==> src/rtl/ssd1306_pkg.sv <==
// rtl/ssd1306_pkg.sv - SSD1306 init ROM entry format, opcodes and sequencer states
package ssd1306_pkg;

    localparam int ENTRY_WIDTH = 10;
    localparam int OPCODE_MSB  = 9;
    localparam int OPCODE_LSB  = 8;
    localparam int ARG_MSB     = 7;
    localparam int ARG_LSB     = 0;

    typedef enum logic [1:0] {
        OP_CMD   = 2'b00,
        OP_DATA  = 2'b01,
        OP_DELAY = 2'b10,
        OP_END   = 2'b11
    } opcode_t;

    typedef enum logic [2:0] {
        S_IDLE,
        S_LOAD,
        S_SEND,
        S_DELAY,
        S_DONE
    } state_t;

    function automatic opcode_t entry_opcode(input logic [ENTRY_WIDTH-1:0] entry);
        return opcode_t'(entry[OPCODE_MSB:OPCODE_LSB]);
    endfunction

    function automatic logic [7:0] entry_argument(input logic [ENTRY_WIDTH-1:0] entry);
        return entry[ARG_MSB:ARG_LSB];
    endfunction

endpackage

==> src/rtl/ssd1306_delay_timer.sv <==
// rtl/ssd1306_delay_timer.sv - loadable down-counter with zero flag for init delays
module ssd1306_delay_timer #(
    parameter int COUNT_BITS = 16
) (
    input  logic                  clk,
    input  logic                  reset_n,
    input  logic                  start,
    input  logic [COUNT_BITS-1:0] load_value,
    output logic                  zero
);

    logic [COUNT_BITS-1:0] count;

    // Counter parks at zero once expired so a stale start cannot be missed.
    always_ff @(posedge clk or negedge reset_n) begin
        if (!reset_n) begin
            count <= '0;
        end else if (start) begin
            count <= load_value;
        end else if (count != '0) begin
            count <= count - COUNT_BITS'(1);
        end
    end

    assign zero = (count == '0);

endmodule

==> src/rtl/ssd1306_init_sequencer.sv <==
// rtl/ssd1306_init_sequencer.sv - walks the SSD1306 init ROM and feeds bytes to the transmitter
module ssd1306_init_sequencer
    import ssd1306_pkg::*;
#(
    parameter int ROM_SIZE          = 32,
    parameter int ADDRESS_BITS      = $clog2(ROM_SIZE),
    parameter int DELAY_UNIT_CYCLES = 12000
) (
    input  logic                    clk,
    input  logic                    reset_n,
    input  logic                    start,
    output logic                    busy,
    output logic                    done,
    output logic [ADDRESS_BITS-1:0] rom_address,
    input  logic [ENTRY_WIDTH-1:0]  rom_data,
    input  logic                    rom_overflow,
    output logic                    tx_valid,
    output logic [7:0]              tx_data,
    output logic                    tx_dc,
    input  logic                    tx_ready
);

    localparam int COUNT_BITS = $clog2(255 * DELAY_UNIT_CYCLES + 1);

    state_t                  state;
    state_t                  next_state;
    opcode_t                 opcode;
    logic [7:0]              argument;
    logic                    advance;
    logic                    timer_start;
    logic                    timer_zero;
    logic [COUNT_BITS-1:0]   delay_load_value;

    assign opcode   = entry_opcode(rom_data);
    assign argument = entry_argument(rom_data);

    // Counter runs argument*unit cycles, so it is loaded one short.
    assign delay_load_value = COUNT_BITS'(argument) * COUNT_BITS'(DELAY_UNIT_CYCLES)
                            - COUNT_BITS'(1);

    ssd1306_delay_timer #(
        .COUNT_BITS (COUNT_BITS)
    ) u_delay_timer (
        .clk        (clk),
        .reset_n    (reset_n),
        .start      (timer_start),
        .load_value (delay_load_value),
        .zero       (timer_zero)
    );

    always_comb begin
        next_state  = state;
        advance     = 1'b0;
        timer_start = 1'b0;
        case (state)
            S_IDLE: begin
                if (start) next_state = S_LOAD;
            end
            S_LOAD: begin
                if (rom_overflow || opcode == OP_END) begin
                    next_state = S_DONE;
                end else if (opcode == OP_CMD || opcode == OP_DATA) begin
                    next_state = S_SEND;
                end else if (argument != 8'd0) begin
                    next_state  = S_DELAY;
                    timer_start = 1'b1;
                end else begin
                    advance = 1'b1;
                end
            end
            S_SEND: begin
                if (tx_valid && tx_ready) begin
                    advance    = 1'b1;
                    next_state = S_LOAD;
                end
            end
            S_DELAY: begin
                if (timer_zero) begin
                    advance    = 1'b1;
                    next_state = S_LOAD;
                end
            end
            S_DONE: begin
                next_state = S_IDLE;
            end
            default: begin
                next_state = S_IDLE;
            end
        endcase
    end

    assign busy = (state == S_LOAD) || (state == S_SEND) || (state == S_DELAY);
    assign done = (state == S_DONE);

    always_ff @(posedge clk or negedge reset_n) begin
        if (!reset_n) begin
            state       <= S_IDLE;
            rom_address <= '0;
            tx_valid    <= 1'b0;
            tx_data     <= 8'd0;
            tx_dc       <= 1'b0;
        end else begin
            state <= next_state;
            if (next_state == S_IDLE) begin
                rom_address <= '0;
            end else if (advance) begin
                rom_address <= rom_address + ADDRESS_BITS'(1);
            end
            if (state == S_LOAD && next_state == S_SEND) begin
                tx_valid <= 1'b1;
                tx_data  <= argument;
                tx_dc    <= (opcode == OP_DATA);
            end else if (state == S_SEND && tx_ready) begin
                tx_valid <= 1'b0;
            end
        end
    end

    // A full power-of-two ROM without an END entry would wrap back to 0 and loop.
    no_address_wrap: assert property (@(posedge clk) disable iff (!reset_n)
        !(advance && (&rom_address)))
        else $error("init ROM address wrapped: missing END entry");

endmodule

==> config.mk <==
export PLATFORM = asap7
export DESIGN_NAME = ssd1306_init_sequencer
export DESIGN_NICKNAME = d
export VERILOG_FILES = /design/src/rtl/ssd1306_pkg.sv /design/src/rtl/ssd1306_delay_timer.sv /design/src/rtl/ssd1306_init_sequencer.sv
export SDC_FILE = /design/constraint.sdc
export NUM_CORES = 1
export LEC_CHECK = 0
export BUFFER_PORTS_ARGS = -buffer_cell BUFx2_ASAP7_75t_R
export CAP_MARGIN = 15
export CORE_MARGIN = 1
export CORE_UTILIZATION = 61
export CORNER = TC
export DETAILED_ROUTE_END_ITERATION = 8
export HOLD_SLACK_MARGIN = 15.0
export PLACE_DENSITY = 0.82
export SYNTH_ARGS = -nofsm -noshare
export SYNTH_HDL_FRONTEND = slang
export SYNTH_SLANG_ARGS = --single-unit
==> constraint.sdc <==
# times in ps, capacitances in fF
create_clock -name clk -period 960 [get_ports clk]
set_input_delay 96 -clock clk [delete_from_list [all_inputs] [get_ports clk]]
set_output_delay 96 -clock clk [all_outputs]
set_load 2 [all_outputs]
-- Word level (Yosys, flattened, before mapping)
Index checks and enable logic that the tools add are counted.
- register bits after elaboration: 40
- input port bits: 15
- output and inout port bits: 17
- word-level logic and storage cells: 56
- $add $sub $neg: 3
- $mul: 1
- equal/unequal tests: 7
- muxes and demuxes: 23
- reductions and logical operators: 16
- operator list (kind ; count):
    22-bit 2-to-1 mux ; 2
    22-bit by 1-bit subtractor with 22-bit output (second input constant) ; 2
    22-bit zero test ; 1
    22-bit nonzero test ; 1
    3-bit 2-to-1 mux ; 6
    8-bit by 9-bit multiplier with 17-bit output (second input constant) ; 1
    3-bit one-hot mux with 4 select lines ; 1
    1-bit 2-to-1 mux ; 11
    5-bit 2-to-1 mux ; 2
    3-bit by 2-bit equality test with 1-bit output (second input constant) ; 3
    8-bit nonzero test ; 1
    3-bit zero test ; 2
    2-bit nonzero test ; 3
    5-bit by 1-bit adder with 5-bit output (second input constant) ; 1
    1-bit logical OR ; 4
    3-bit by 1-bit equality test with 1-bit output (second input constant) ; 1
    3-bit equality test (second input constant) ; 1
    1-bit logical AND ; 3
    1-bit one-hot mux with 3 select lines ; 1
    2-bit by 1-bit equality test with 1-bit output (second input constant) ; 1
    2-bit equality test (second input constant) ; 1
    2-bit zero test ; 1

-- Logic depth before layout (Yosys ltp)
- word-level depth: 8
- depth in mapped cells: 19

-- By module
A second synthesis with hierarchy kept.
- cells, all modules: 475
- area total of the unflattened synthesis: 63.029 um^2
- by module, submodules not included (module ; times used ; cells each ; area an instance (um^2)):
    ssd1306_init_sequencer ; 1 ; 350 ; 42.778
    ssd1306_delay_timer ; 1 ; 125 ; 20.252

-- Worst setup path after synthesis
No wires, ideal clock.
- kind: input port to flip-flop
- start point: in rom_data[4]
- end point: reg u_delay_timer.count[18]
- setup time: 8.7 ps
- arrival time: 724.4 ps
- setup slack: 226.9 ps
- stages on the path: 16
- path buffers: 2
- path through: BUFx2 BUFx2 XOR2x2 XNOR2x2 XNOR2x2 FAx1 FAx1 INVx1 OA211x2 OR4x1 AO221x1 AO31x2 MAJx2 MAJx2 AO33x2 OR3x1
- cells in the longest elaborated chain, start to end: 6
- elaborated cells on any way between the ends: 9
- those cells by class: add/sub (1); mul (1); mux (5); reduce/logical (2)
- ends and longest elaborated chain (element ; RTL line ; text):
    from (decl) ; ssd1306_init_sequencer.sv:15 ; input logic [ENTRY_WIDTH-1:0] rom_data,
    branches (longest 6 deep; another with 22-bit by 1-bit subtractor with 22-bit output) ; -- ;
    to (signal assigned) ; ssd1306_delay_timer.sv:19 ; count <= load_value;
    to (signal assigned) ; ssd1306_delay_timer.sv:21 ; count <= count - COUNT_BITS'(1);
    to (decl) ; ssd1306_delay_timer.sv:12 ; logic [COUNT_BITS-1:0] count;
Several ways; the timed one is not identified.
A chain may end at the register's enable or synchronous reset.

-- Worst setup path in the final report
- start point: in rom_data[3]
- end point: reg u_delay_timer.count[18]
The elaborated chain is that of the path after synthesis.

==> flow_results.org <==
** Global routing
- Via count of the first global-routing pass :: 3,536
- The first global-routing pass estimated 1640 um of wire.
- Across every metal layer, demand over resource in global routing totals 0.0905.
- Total congestion overflow :: 0
- Largest net degree at the start of global routing :: 41

** Clock network
- TritonCTS buffer count :: 5
- Clock root buffer :: BUFx2_ASAP7_75t_R
- In this run the deepest clock path goes through 2 buffers.
- CTS tree :: built
- Count of H-tree levels built during CTS :: 2
- Quantity of gates resized following cts :: 0
- Clock sink total :: 40
- Latest clock arrival within the worst-skew pair :: 54 ps
- The number of setup buffers added after CTS is 0.
- Clock-pin slew was measured on the worst setup and hold paths at 38 ps.
- Number of buffers inserted by hold repair at cts :: 0

** STA
- Sum of negative setup slack :: 0 ps
- The clock arrives with 5.62 ps of skew.
- Least-Margin Pin Slew :: 180 ps
- The hold violation total from the final report is 0.
- Dividing the final minimum period by the clock period gives 0.758.
- Setup repair after global routing missed its margin :: false
- The total count of max-transition violations in the final report came to 0.
- Subtracting the final worst setup slack from the clock period gives 728 ps.
- Setup violations remaining at the end of the flow were counted as 0.
- Maximum clock frequency :: 1370 MHz
- Headroom to the max-slew limit :: 0.437

** Synth
- Avg Cell Area, Syn :: 0.136 um2
- The number of different library cells used by synthesis comes to 41.
- For this run, the number of Yosys warnings is 1.
- The synthesized netlist occupies a cell area of 57.1 um2.
- After synthesis the netlist holds a flip-flop and latch count of 40.
- Of the synthesized area, sequential elements account for 0.266.
- After technology mapping, the gate count stands at 421.

** Placement
- Placed instance area :: 61.6 um2
- Once placement completed, the tool counted placed cells totaling 542.
- The congestion estimate from routability-driven global placement came to 0.571.
- Port buffering added 31 buffers.
- Placed wire-length estimate after detailed placement :: 782 um

** Setup path
- The largest individual stage delay along the critical path comes from the cell FAx1_ASAP7_75t_R.
- Broken down by cell family, the worst path's largest delay share belongs to adder cells.
- At the worst endpoint, the arrival time is 777 ps.
- In this run the worst path has a maximum fanout of 20.
- CP max stage delay :: 131 ps
- Traced cell by cell, the critical path runs through BUFx2 -> INVx1 -> FAx1 -> XOR2x2 -> XNOR2x2 -> FAx1 -> INVx1 -> FAx1 -> XOR2x2 -> XNOR2x2 -> NAND2x1 -> OR2x2 -> NAND2x2 -> NOR2x1 -> AO33x2 -> OR3x1.
- By startpoint and endpoint, the worst setup path is classified as primary input to register.
- Worst path required time :: 1009 ps
- Critical Path Start Type :: primary input
- Worst setup EP type :: register
- By instance count, the cell type seen most on the critical path is FAx1_ASAP7_75t_R.
- The critical path contains buffers and inverters numbering 3 combined.

** Run
- Reported max-cap violation count :: 0

** Die
- For this configuration, the core starts out at a cell density of 0.628.
- Die span in x :: 11.7 um
- The die covers 136 um2.
- Top-level I/O count :: 32
- After floorplanning, the core was sized to cover 90.8 um2.
- Number of rows created at floorplan :: 35
- Die span in y :: 11.7 um

** Hold path
- Hold/Removal Path Class :: register to register

** Run status
- The run finished with clean final reports.

** Power and ir drop
- The design draws 360 uW.
- Dividing total power by cell area gives a power density of 5780 nW/um2.
- The worst-case IR drop observed on VDD is 1870 uV.
- The analysis attributes to cell leakage a power of 41.7 nW.

** Final layout
- Of the cells placed in the final design, the portion with a size suffix greater than 1 is 0.396.
- The area growth from synthesis to layout is 9.10%.
- Cell area after layout :: 62.3 um2
- Ant diodes :: 0
- Fill cells :: 491
- Non-Filler Instances :: 550
- Final net count :: 509

** Drt
- For this block, the routed nets add up to 968 um of wire.
- Total via count after detailed routing :: 3,778
- DRC violation count after routing :: 0
- For this block, the initial DRC count from the detailed router was 82.
- In this run the remaining antenna-violating nets after routing total 0.
- In the routed layout, each cell is associated on average with a via count of 6.87.
- Drt wl/cell :: 1.76 um
- Iteration count of the initial detailed-routing pass :: 3
per-stage QoR:
stage	utilization	hold slack [ps]	setup WS, ps
after global placement	0.678	56.4	197
after global routing	0.685	56.8	211
after CTS	0.685	54.8	242
after detailed placement	0.678	56.8	183
final	0.685	55.2	232
after floorplan	-	55.1	227
cell type report:
type,count,area [um2],area share
clock buffers,7,0.612,0.00984
clock inverters,1,0.0875,0.00141
inverters,49,2.14,0.0344
multi-input cells,312,38.2,0.614
flip-flops and latches,40,15.2,0.244
well taps,70,2.04,0.0328
tie cells,40,1.75,0.0281
repair buffers,31,2.26,0.0363
power breakdown:
group	total [mW]	leakage [nW]	internal, mW	switching, mW
clock	0.0266	0.750	0.0103	0.0162
combinational	0.234	34.0	0.127	0.107
sequential	0.0994	6.93	0.0766	0.0228
flip-flops by register name, indices dropped and copies added, names as in the netlist:
| name | count |
|---|---|
| u_delay_timer.count | 22 |
| state | 3 |
| rom_address | 5 |
| tx_valid | 1 |
| tx_dc | 1 |
| tx_data | 8 |
synthesized netlist by cell type:
library cell	number	area share
XNOR2x2_ASAP7_75t_R	55	0.15
INVx1_ASAP7_75t_R	49	0.038
DFFASRHQNx1_ASAP7_75t_R	40	0.27
AND3x1_ASAP7_75t_R	28	0.043
AO21x1_ASAP7_75t_R	28	0.043
NAND2x1_ASAP7_75t_R	26	0.040
OA21x2_ASAP7_75t_R	21	0.038
AND2x2_ASAP7_75t_R	18	0.028
BUFx2_ASAP7_75t_R	16	0.020
FAx1_ASAP7_75t_R	15	0.054
MAJx2_ASAP7_75t_R	13	0.030
AOI21x1_ASAP7_75t_R	12	0.025
NOR2x1_ASAP7_75t_R	12	0.018
XOR2x2_ASAP7_75t_R	12	0.034
OA211x2_ASAP7_75t_R	9	0.018
OR2x2_ASAP7_75t_R	7	0.011
OR3x1_ASAP7_75t_R	7	0.011
AND4x1_ASAP7_75t_R	6	0.011
OAI21x1_ASAP7_75t_R	6	0.012
AO32x1_ASAP7_75t_R	4	0.0082
NOR2x2_ASAP7_75t_R	4	0.010
OR4x1_ASAP7_75t_R	4	0.0072
AND4x2_ASAP7_75t_R	3	0.0061
AND5x2_ASAP7_75t_R	3	0.015
AO221x1_ASAP7_75t_R	2	0.0051
AO22x1_ASAP7_75t_R	2	0.0046
AO31x2_ASAP7_75t_R	2	0.0082
AOI22x1_ASAP7_75t_R	2	0.0051
NAND2x2_ASAP7_75t_R	2	0.0051
NAND3x1_ASAP7_75t_R	2	0.0056
AND5x1_ASAP7_75t_R	1	0.0020
AO33x2_ASAP7_75t_R	1	0.0026
AOI211x1_ASAP7_75t_R	1	0.0031
AOI221x1_ASAP7_75t_R	1	0.0036
BUFx3_ASAP7_75t_R	1	0.0015
BUFx5_ASAP7_75t_R	1	0.0020
BUFx6f_ASAP7_75t_R	1	0.0026
OA31x2_ASAP7_75t_R	1	0.0038
OR5x1_ASAP7_75t_R	1	0.0020
TIEHIx1_ASAP7_75t_R	1	0.00077
XNOR2x1_ASAP7_75t_R	1	0.0031
layer usage:
metal,global-route usage,vias to the layer above,wire [um]
M1,-,1455,-
M5,0.0214,0,24
M3,0.197,183,522
M6,0,0,0
M2,0.203,2114,341
M4,0.0145,26,79
M7,0,-,0
worst paths after layout:
check / end / startpoint / slack (ps) / depth (start not counted)
worst max-delay path: u_delay_timer.count[18] / rom_data[3] / 232 / 16
worst min-delay path: tx_valid / tx_valid / 55 / 1
worst max register to register: rom_address[0] / u_delay_timer.count[1] / 482 / 10
worst min register to register: tx_valid / tx_valid / 55 / 1
max in group asynchronous: u_delay_timer.count[10] / reset_n / 851 / 1
min in group asynchronous: tx_data[6] / reset_n / 66 / 1
cells by family (layout without fill, tap and decap cells):
group	after synthesis	after routing	share of synthesized area
other	1	40	0.000766
buffers and inverters	68	88	0.0641
DFF	40	40	0.266
adders and majority gates	28	28	0.0835
xor gates and xnor gates	68	68	0.191
AOI/OAI and AO/OA	92	92	0.180
and+or+nand+nor	124	124	0.215
cell usage in the layout, fill, tap and decap left out, drive strengths merged, types with 15 or more instances in the layout:
cell type  count
XNOR2         56
INV           50
DFFASRHQN     40
TIEHI         40
BUF           38
AO21          28
AND3          28
NAND2         28
OA21          21
AND2          18
NOR2          16
FA            15
Note: power is estimated with default switching activity, not from simulation.
